File: src/rtl/chiplib_pri_queue_pkg.sv
// Shared definitions for the priority-queue push arbiter and its helpers.
package chiplib_pri_queue_pkg;

  localparam int unsigned StarveCntWidth = 8;

  // Requester index width, never narrower than one bit.
  function automatic int unsigned id_width(input int unsigned n);
    return (n < 3) ? 32'd1 : 32'($clog2(n));
  endfunction

endpackage

File: src/rtl/chiplib_rr_pick.sv
// Round-robin first-one search over a candidate mask, starting at i_ptr with wrap.
module chiplib_rr_pick #(
  parameter int unsigned NumReq  = 4,
  parameter int unsigned IdWidth = 2
) (
  input  logic [NumReq-1:0]  i_cand,
  input  logic [IdWidth-1:0] i_ptr,
  output logic [NumReq-1:0]  o_grant_c
);

  logic w_found;

  // First pass covers ptr..NumReq-1, second pass wraps to 0..ptr-1.
  always_comb begin
    o_grant_c = '0;
    w_found   = 1'b0;
    for (int i = 0; i < NumReq; i++) begin
      if (!w_found && i_cand[i] && (IdWidth'(i) >= i_ptr)) begin
        o_grant_c[i] = 1'b1;
        w_found      = 1'b1;
      end
    end
    for (int i = 0; i < NumReq; i++) begin
      if (!w_found && i_cand[i]) begin
        o_grant_c[i] = 1'b1;
        w_found      = 1'b1;
      end
    end
  end

endmodule

File: src/rtl/chiplib_pri_queue_push_arb.sv
// Priority arbiter with round-robin tie-break and starvation override feeding a
// single registered push stage of a priority queue.
module chiplib_pri_queue_push_arb
  import chiplib_pri_queue_pkg::*;
#(
  parameter  int unsigned NumReq        = 4,
  parameter  int unsigned DataWidth     = 64,
  parameter  int unsigned PriorityWidth = 16,
  parameter  int unsigned StarveLimit   = 15,
  localparam int unsigned IdWidth       = id_width(NumReq)
) (
  input  logic                              clk,
  input  logic                              rst,
  input  logic [NumReq*DataWidth-1:0]       req_data,
  input  logic [NumReq*PriorityWidth-1:0]   req_pri,
  input  logic [NumReq-1:0]                 req_valid,
  output logic [NumReq-1:0]                 req_ready,
  output logic [DataWidth-1:0]              out_data,
  output logic [PriorityWidth-1:0]          out_pri,
  output logic [IdWidth-1:0]                out_id,
  output logic                              out_valid,
  input  logic                              out_ready
);

  localparam int unsigned CntWidth = StarveCntWidth;
  localparam logic [CntWidth-1:0] StarveMax = CntWidth'(StarveLimit);

  logic [DataWidth-1:0]                r_out_data;
  logic [PriorityWidth-1:0]            r_out_pri;
  logic [IdWidth-1:0]                  r_out_id;
  logic                                r_out_valid;
  logic [IdWidth-1:0]                  r_rr_ptr;
  logic [NumReq-1:0][CntWidth-1:0]     r_starve_cnt;

  logic                                w_accept;
  logic [PriorityWidth-1:0]            w_max_pri;
  logic [NumReq-1:0]                   w_starving;
  logic [NumReq-1:0]                   w_top_pri;
  logic [NumReq-1:0]                   w_cand;
  logic [NumReq-1:0]                   w_grant;
  logic                                w_any_grant;
  logic [IdWidth-1:0]                  w_grant_id;
  logic [IdWidth-1:0]                  w_next_ptr;
  logic [DataWidth-1:0]                w_sel_data;
  logic [PriorityWidth-1:0]            w_sel_pri;

  assign w_accept = (!r_out_valid || out_ready) && !rst;

  // Candidate set: starving requesters override, else the highest-priority valid ones.
  always_comb begin
    w_max_pri  = '0;
    w_starving = '0;
    w_top_pri  = '0;
    for (int i = 0; i < NumReq; i++) begin
      if (req_valid[i] && (req_pri[i*PriorityWidth +: PriorityWidth] > w_max_pri)) begin
        w_max_pri = req_pri[i*PriorityWidth +: PriorityWidth];
      end
    end
    for (int i = 0; i < NumReq; i++) begin
      w_starving[i] = req_valid[i] && (r_starve_cnt[i] == StarveMax);
      w_top_pri[i]  = req_valid[i] && (req_pri[i*PriorityWidth +: PriorityWidth] == w_max_pri);
    end
  end

  assign w_cand = !w_accept ? '0 : ((|w_starving) ? w_starving : w_top_pri);

  chiplib_rr_pick #(
    .NumReq  (NumReq),
    .IdWidth (IdWidth)
  ) u_rr_pick (
    .i_cand    (w_cand),
    .i_ptr     (r_rr_ptr),
    .o_grant_c (w_grant)
  );

  assign req_ready   = w_grant;
  assign w_any_grant = |w_grant;

  // One-hot grant to index plus payload mux; data never feeds back into req_ready.
  always_comb begin
    w_grant_id = '0;
    w_sel_data = '0;
    w_sel_pri  = '0;
    for (int i = 0; i < NumReq; i++) begin
      if (w_grant[i]) begin
        w_grant_id = IdWidth'(i);
        w_sel_data = req_data[i*DataWidth +: DataWidth];
        w_sel_pri  = req_pri[i*PriorityWidth +: PriorityWidth];
      end
    end
  end

  assign w_next_ptr = (w_grant_id == IdWidth'(NumReq - 1)) ? '0 : (w_grant_id + IdWidth'(1));

  always_ff @(posedge clk) begin
    if (rst) begin
      r_out_data  <= '0;
      r_out_pri   <= '0;
      r_out_id    <= '0;
      r_out_valid <= 1'b0;
      r_rr_ptr    <= '0;
    end else if (w_any_grant) begin
      r_out_data  <= w_sel_data;
      r_out_pri   <= w_sel_pri;
      r_out_id    <= w_grant_id;
      r_out_valid <= 1'b1;
      r_rr_ptr    <= w_next_ptr;
    end else if (out_ready) begin
      r_out_valid <= 1'b0;
    end
  end

  // Waiting time per requester; a stalled output stage still counts as waiting.
  always_ff @(posedge clk) begin
    for (int i = 0; i < NumReq; i++) begin
      if (rst || !req_valid[i] || w_grant[i]) begin
        r_starve_cnt[i] <= '0;
      end else if (r_starve_cnt[i] != StarveMax) begin
        r_starve_cnt[i] <= r_starve_cnt[i] + CntWidth'(1);
      end
    end
  end

  assign out_data  = r_out_data;
  assign out_pri   = r_out_pri;
  assign out_id    = r_out_id;
  assign out_valid = r_out_valid;

endmodule
File: config.mk
export PLATFORM = ihp-sg13g2
export DESIGN_NAME = chiplib_pri_queue_push_arb
export DESIGN_NICKNAME = d
export VERILOG_FILES = /design/src/rtl/chiplib_pri_queue_pkg.sv /design/src/rtl/chiplib_rr_pick.sv /design/src/rtl/chiplib_pri_queue_push_arb.sv
export SDC_FILE = /design/constraint.sdc
export NUM_CORES = 1
export LEC_CHECK = 0
export ABC_AREA = 1
export ABC_CLOCK_PERIOD_IN_PS = 8100
export BUFFER_PORTS_ARGS = -buffer_cell sg13g2_buf_4
export CORE_UTILIZATION = 45
export CTS_CLUSTER_SIZE = 7
export DETAILED_ROUTE_END_ITERATION = 10
export GPL_ROUTABILITY_DRIVEN = 0
export PLACE_DENSITY = 0.75
export SETUP_SLACK_MARGIN = 0.1
export SYNTH_ARGS = -nofsm -noshare
export SYNTH_HDL_FRONTEND = slang
export SYNTH_SLANG_ARGS = --single-unit
File: constraint.sdc
create_clock -name clk -period 8.1 [get_ports clk]
set_clock_uncertainty 0.15 [all_clocks]
set_input_delay 1.215 -clock clk [delete_from_list [all_inputs] [get_ports clk]]
set_output_delay 1.215 -clock clk [all_outputs]
set_load 0.02 [all_outputs]
==> results of run 1 <==
-- layout make-up --
type,instances,share of cell area
inverter,127,0.0250
multi-input combinational,1396,0.431
clock inverter,11,0.00215
tie,117,0.0304
sequential,117,0.205
timing repair buffer,552,0.252
clock buffer,49,0.0539
-- cell usage in the layout (no fill, tap or decap) --
| cell | n |
|---|---|
| nand3b_1 | 3 |
| inv_1 | 136 |
| and2_1 | 4 |
| a21oi_1 | 51 |
| nor2b_1 | 118 |
| nor3_1 | 18 |
| buf_16 | 16 |
| tiehi | 117 |
| inv_2 | 1 |
| buf_2 | 9 |
| nor2b_2 | 45 |
| buf_8 | 33 |
| a21oi_2 | 4 |
| nor2_1 | 236 |
| nor3_2 | 3 |
| nand2b_1 | 13 |
| dfrbpq_1 | 117 |
| o21ai_1 | 101 |
| nand4_1 | 5 |
| nor4_1 | 7 |
| buf_4 | 415 |
| xnor2_1 | 30 |
| nand3_1 | 250 |
| inv_4 | 1 |
| xor2_1 | 11 |
| a22oi_1 | 4 |
| nand2_1 | 435 |
| nand2b_2 | 1 |
| nor2_2 | 18 |
| buf_1 | 128 |
| nand2_2 | 39 |
-- state kept, by name, indices dropped and copies added, names as in the netlist --
register,cells
out_data,64
r_starve_cnt,32
out_pri,16
out_id,2
r_rr_ptr,2
out_valid,1
-- stage by stage --
step,total power [mW],cells
final,2.19,2369
after global routing,2.28,2369
after CTS,2.18,2351
after detailed placement,1.35,2291
after global placement,1.34,2291
after floorplan,1.14,1850
-- report_power, final --
part           internal, mW  switching [mW]
clock                 0.588           0.242
combinational         0.228           0.276
sequential            0.838          0.0168
total                  1.65           0.535
-- path summary, 6_finish.rpt --
kind | depth (start not counted) | endpoint | slack, ns | from
setup / recovery | 55 | req_ready[1] | 0.59 | req_pri[11]
hold / removal | 1 | r_starve_cnt[24] | 0.14 | r_starve_cnt[24]
setup reg to reg | 25 | out_data[9] | 4.73 | r_starve_cnt[1]
hold reg to reg | 1 | r_starve_cnt[24] | 0.14 | r_starve_cnt[24]
-- worst max-delay path, delay by kind of cell --
kind | cells | cell delay, ns
buffers and inverters | 10 | 1.11
AND/OR/NAND/NOR | 42 | 3.51
AO/OA/AOI/OAI | 3 | 0.32
-- layer usage --
metal / vias to the layer above / global-route usage
Metal1: 6734 / -
Metal2: 6074 / 0.328
Metal3: 617 / 0.244
Metal4: 18 / 0.00571
Metal5: - / 0
-- kinds of logic (layout without fill, tap and decap cells) --
group	count (synthesis)	in the layout	share of synthesized area
other	1	117	0.000368
AO/OA/AOI/OAI	160	160	0.0751
buffers and inverters	220	739	0.100
XOR/XNOR	41	41	0.0302
flip-flops	117	117	0.291
AND/OR/NAND/NOR	1195	1195	0.504
-- repair_timing --
action	in CTS	in global routing
setup buffers	0	18
setup endpoints to repair	0	14
gates resized for setup	0	15
==> flow_summary.toml, run 1 <==
[clock_tree]
insertion_delay_ns = 0.37
clockBufferDepth = 3
hold_buffers = 0
cts_made_buffers = 49
clock-sinks = 117
clk_pin_slew_ns = 0.02
cts_tree = "done"
cts-root-buf = "buf_8"
htreeDepth = 5

[final_layout]
diodes = 0
area_growth_pct = 41.5
drive_above_1_share = 0.247
fill_cells = 2485
final_area_um2 = 27900
fin_nets = 2687
multi_input_area_um2 = 12000
seqCellArea_um2 = 5730
post-route-util = 0.643

[run]
drv_cap = 0

[placement]
placed_area_um2 = 26200
io_buffers = 413
dp.final_hpwl_um = 55700
place_ws_ns = 0.209

[detailed_routing]
dr.pass1.iters = 5
drt_iter0_markers = 985
viasPerCell = 5.67
route.detailed.drc = 0
wirelength_metal2_um = 30900
dr.max_layer_used = "Metal5"
wl_per_cell_um = 27.6
wl_metal3_um = 30400
ant_nets = 0
wirelength_um = 65300
vias = 13400
dr_wl_metal4_um = 3830

[synthesis]
synth_area_leaders = "dfrbpq_1 29%, nand2_1 16%, nand3_1 12%"
yosysSeqAreaShare = 0.291
ys_seq_elements = 117
synth_cell_type_count = 32
synthTopCellsByCount = "438 x nand2_1, 250 x nand3_1, 236 x nor2_1, 125 x inv_1, 118 x nor2b_1"
synth_cells = 1734
yosysTopAreaCell = "dfrbpq_1"
synth.most_common_cell = "nand2_1"
yosysTopAreaCellShare = 0.291
synth-main-ff-cell = "dfrbpq_1"
syn_avg_cell_area_um2 = 11.4
synth_area_um2 = 19700
yosys_warnings = 1

[power_and_ir_drop]
power_leakage_nw = 1140
cellPowerDensity_nw_per_um2 = 78.5
vdd_drop_max_mv = 3.09

[die]
taps = 0
core_um2 = 43400
die_h_um = 244
chipWidth_um = 244
die_area_um2 = 59700
ios = 414
placementRows = 55
initial_core_util = 0.454

[outcome]
status = "finished with violations"
violations = "max-fanout violations"

[timing]
fin_ws_ns = 0.589
rsz0062_at_grt = "false"
max_freq_ghz = 0.133
period_share = 0.927
hold_viol = 0
whs_ns = 0.140
fin_tns_setup_ns = 0
slew_viol_final = 0
setup_viol = 0
drv_fanout = 1
tightest_slew_ns = 0.456
max-slew-margin-rel = 0.818
fin_crit_ns = 7.51

[critical_path]
crit_type = "in2out"
crit_path_end_kind = "primary output"
worstSetupStartpointType = "primary input"
arrival_ns = 6.15
path_max_fanout = 8
cpPeakStageDelay_ns = 0.20
cp_common_cell = "nand2_1"
worstPathRequired_ns = 6.73
crit_slowest_cell = "buf_1"

[global_routing]
antenna_found_initial = 0
grt_pass1_wl_um = 96400
grt_max_degree = 17
grt_pass1_vias = 13600
track_usage = 0.142
grt_overflow = 0

[min_path]
hp-class = "reg2reg"
Power figures use the tool's default switching activity.
==> inputs of run 2 (changes only) <==
==> constraint.sdc (replaced) <==
create_clock -name clk -period 8.1 [get_ports clk]
set_clock_uncertainty 0.15 [all_clocks]
set_input_delay 0.405 -clock clk [delete_from_list [all_inputs] [get_ports clk]]
set_output_delay 0.405 -clock clk [all_outputs]
set_load 0.02 [all_outputs]
==> run 2 against run 1 <==
Against the previous run:
- the flow still finishes with violations (max-fanout violations)
- die area is the same
- final cell count shrank 0.89%
- critical path depth is the same
- worst setup slack gained 0.13 ns
- fmax grew 1.7%
- flip-flop and latch count is the same
- cell area shrank 0.72%
- power shrank 0.41%
==> flow_summary.toml, run 2 (same netlist as run 1, synthesis figures left out) <==
[outcome]
status = "finished with violations"
violations = "max-fanout violations"

[final_layout]
stdcell_count = 2348
diodes = 0
fin_nets = 2666
layout_commonest_cell = "nand2_1"
drive_above_1_share = 0.243
area_growth_pct = 40.5
final_cell_mix = "438 x nand2_1, 413 x buf_4, 250 x nand3_1, 236 x nor2_1, 136 x inv_1"
largest_reg_flops = 64

[placement]
dp.cells = 2288
place_ws_ns = 0.913
dp.final_hpwl_um = 55200
io_buffers = 413

[timing]
max_freq_ghz = 0.135
tightest_slew_ns = 0.921
setup_viol = 0
fin_crit_ns = 7.38
rsz0062_at_grt = "false"
slew_viol_final = 0
drv_fanout = 1
fin_tns_setup_ns = 0
fin_ws_ns = 0.717
max-slew-margin-rel = 0.633
hold_viol = 0
period_share = 0.911

[detailed_routing]
dr.pass1.iters = 5
wirelength_metal2_um = 29800
ant_nets = 0
route.detailed.drc = 0
wirelength_um = 64300
wl_per_cell_um = 27.4
wl_metal3_um = 30700
vias = 13200
dr_wl_metal4_um = 3700
drt_iter0_markers = 1030
viasPerCell = 5.62

[power_and_ir_drop]
cellPowerDensity_nw_per_um2 = 78.7
vdd_drop_max_mv = 1.82
power_leakage_nw = 1160

[die]
initial_core_util = 0.454
ios = 414
taps = 0
placementRows = 55
die_h_um = 244
core_um2 = 43400
die_area_um2 = 59700
chipWidth_um = 244

[clock_tree]
cts_resized = 0
htreeDepth = 5
insertion_delay_ns = 0.37
cts_made_buffers = 49
cts-root-buf = "buf_8"
cts_tree = "done"
hold_buffers = 0
cts_setup_buffers = 0
clk_pin_slew_ns = 0.02
clockBufferDepth = 3
clock-sinks = 117

[critical_path]
crit_path_end_kind = "primary output"
arrival_ns = 6.83
crit_slowest_cell = "nor3_1"
path_max_fanout = 8
cp_common_cell = "nand2_1"
crit_type = "in2out"
worstSetupStartpointType = "primary input"
cpPeakStageDelay_ns = 0.71
worstPathRequired_ns = 7.55

[global_routing]
grt_overflow = 0
grt_pass1_wl_um = 94500
grt_max_degree = 17
antenna_found_initial = 0
track_usage = 0.140
grt_pass1_vias = 13500

[run]
drv_cap = 0

[min_path]
hp-class = "in2reg"
## run 2: final timing paths
path | cells after the start | slack (ns) | from | end
setup / recovery | 55 | 0.72 | req_pri[11] | req_ready[3]
hold / removal | 3 | 0.07 | req_data[140] | out_data[12]
setup reg to reg | 26 | 4.65 | r_starve_cnt[2] | out_data[2]
hold reg to reg | 1 | 0.14 | r_starve_cnt[24] | r_starve_cnt[24]
## run 2: area by class of cell
class / instances / area (µm²)
clock buffer: 49 / 1500
clock inverter: 11 / 59.9
fill: 2390 / 15700
inverter: 127 / 699
multi-input combinational: 1396 / 12000
sequential: 117 / 5730
tie: 117 / 849
timing repair buffer: 531 / 6850
## run 2: power breakdown
part,total [mW],switching [mW],internal [mW]
logic,0.496,0.274,0.222
clock network,0.831,0.242,0.588
registers,0.854,0.0164,0.838
total,2.18,0.532,1.65
## run 2: critical path, delay by kind of cell
family	cells	cell delay, ns
XOR/XNOR	1	0.14
AO/OA/AOI/OAI	4	0.39
buffers and inverters	12	1.91
AND/OR/NAND/NOR	38	3.95
## run 2: stage by stage
stage	hold WS [ns]	cell area (µm²)	power [mW]	util
finish	0.0699	27700	2.18	0.638
global route	0.0452	27700	2.27	0.638
CTS	0.0478	27700	2.18	0.638
detailed placement	0.138	26100	1.35	0.602
global placement	0.132	26100	1.34	0.602
floorplan	0.111	20600	1.14	-
## run 2: routing by layer
layer   global-route usage  share of wire  up-vias
Metal2               0.312           0.46     5949
Metal1                   -              -     6702
Metal3               0.246           0.48      539
Metal4             0.00893          0.058       15
Metal5                   0         0.0013        -
==> inputs of run 3 (changes only) <==
Settings changed: CTS_BUF_LIST set to sg13g2_buf_16.
==> run 3 against run 2 <==
Against the previous run:
- the flow still finishes with violations (max-fanout violations)
- clock power rose by 41%
- non-clock buffer count did not move
- routed wire length rose by 0.84%
- cell area rose by 2.6%
- first-iteration DRC count fell by 8.8%
- combinational power barely moved
- core utilization rose by 1.7 points
- die area did not move
- sequential share of layout area fell by 0.52 points
- largest cell class unchanged
- largest power group is now the clock network
==> flow_summary.toml, run 3 (same netlist as run 1, synthesis figures left out) <==
[final_layout]
layout_commonest_cell = "nand2_1"
final_cell_mix = "438 x nand2_1, 413 x buf_4, 250 x nand3_1, 236 x nor2_1, 136 x inv_1"
post-route-util = 0.655
drive_above_1_share = 0.243
area_growth_pct = 44.1
fin_nets = 2666
largest_reg_flops = 64
final_area_um2 = 28400
diodes = 0
stdcell_count = 2348

[clock_tree]
clock-sinks = 117
clockBufferDepth = 3
cts_tree = "done"
insertion_delay_ns = 0.29
cts_made_buffers = 49
cts_setup_buffers = 0
cts_resized = 0
clk_pin_slew_ns = 0.02
htreeDepth = 5
hold_buffers = 0
cts-root-buf = "buf_16"

[detailed_routing]
dr_wl_metal4_um = 3880
wl_metal3_um = 30700
ant_nets = 0
dr.max_layer_used = "Metal5"
drt_iter0_markers = 939
wirelength_metal2_um = 30200
wirelength_um = 64900
vias = 13300
viasPerCell = 5.65
wl_per_cell_um = 27.6
dr.pass1.iters = 5
route.detailed.drc = 0

[timing]
tightest_slew_ns = 0.908
period_share = 0.910
fin_ws_ns = 0.725
drv_fanout = 1
fin_crit_ns = 7.37
rsz0062_at_grt = "false"
fin_tns_setup_ns = 0
slew_viol_final = 0
hold_viol = 0
max-slew-margin-rel = 0.638
whs_ns = 0.140
max_freq_ghz = 0.136
setup_viol = 0

[power_and_ir_drop]
power_leakage_nw = 1140
power.total_mw = 2.52
cellPowerDensity_nw_per_um2 = 88.7
vdd_drop_max_mv = 1.65

[placement]
dp.cells = 2288
placed_area_um2 = 26100
io_buffers = 413
dp.final_hpwl_um = 55200
place_ws_ns = 0.913

[critical_path]
worstSetupStartpointType = "primary input"
worstPathRequired_ns = 7.55
crit_path_end_kind = "primary output"
path_max_fanout = 8
arrival_ns = 6.82
ff2ff_path_depth = 26
cp_common_cell = "nand2_1"
crit_type = "in2out"
cpPeakStageDelay_ns = 0.70
crit_slowest_cell = "nor3_1"

[outcome]
status = "finished with violations"
violations = "max-fanout violations"

[run]
drv_cap = 0

[die]
chipWidth_um = 244
core_um2 = 43400
placementRows = 55
ios = 414
initial_core_util = 0.454
die_h_um = 244
taps = 0
die_area_um2 = 59700

[global_routing]
grt_pass1_vias = 13500
grt_pass1_wl_um = 95300
track_usage = 0.141
antenna_found_initial = 0
grt_max_degree = 17
grt_overflow = 0

[min_path]
hp-class = "reg2reg"
min_delay_path_depth = 1
## run 3: worst max-delay path: cells and delay by family
| kind | cells | cell delay (ns) |
|---|---|---|
| AO/OA/AOI/OAI | 4 | 0.39 |
| XOR/XNOR | 1 | 0.15 |
| buffers and inverters | 12 | 1.93 |
| AND/OR/NAND/NOR | 38 | 3.94 |
## run 3: report_power, final
part           switching, mW  internal (mW)
clock                  0.291          0.878
sequential            0.0165          0.839
combinational          0.274          0.222
total                  0.582           1.94
## run 3: worst paths after layout
check | startpoint | end | slack (ns)
max | req_pri[11] | req_ready[3] | 0.73
min | r_starve_cnt[24] | r_starve_cnt[24] | 0.14
max reg2reg | r_starve_cnt[8] | out_data[50] | 4.66
min reg2reg | r_starve_cnt[24] | r_starve_cnt[24] | 0.14
## run 3: metal layers
| metal | track usage | vias to the layer above |
|---|---|---|
| Metal1 | - | 6709 |
| Metal4 | 0.00937 | 16 |
| Metal2 | 0.316 | 5949 |
| Metal5 | 0.000706 | - |
| Metal3 | 0.246 | 599 |
## run 3: layout make-up
cell class,count,area [µm²]
timing repair buffer,531,6850
fill,2320,15000
sequential,117,5730
clock buffer,49,2220
inverter,127,699
clock inverter,11,59.9
tie,117,849
multi-input combinational,1396,12000
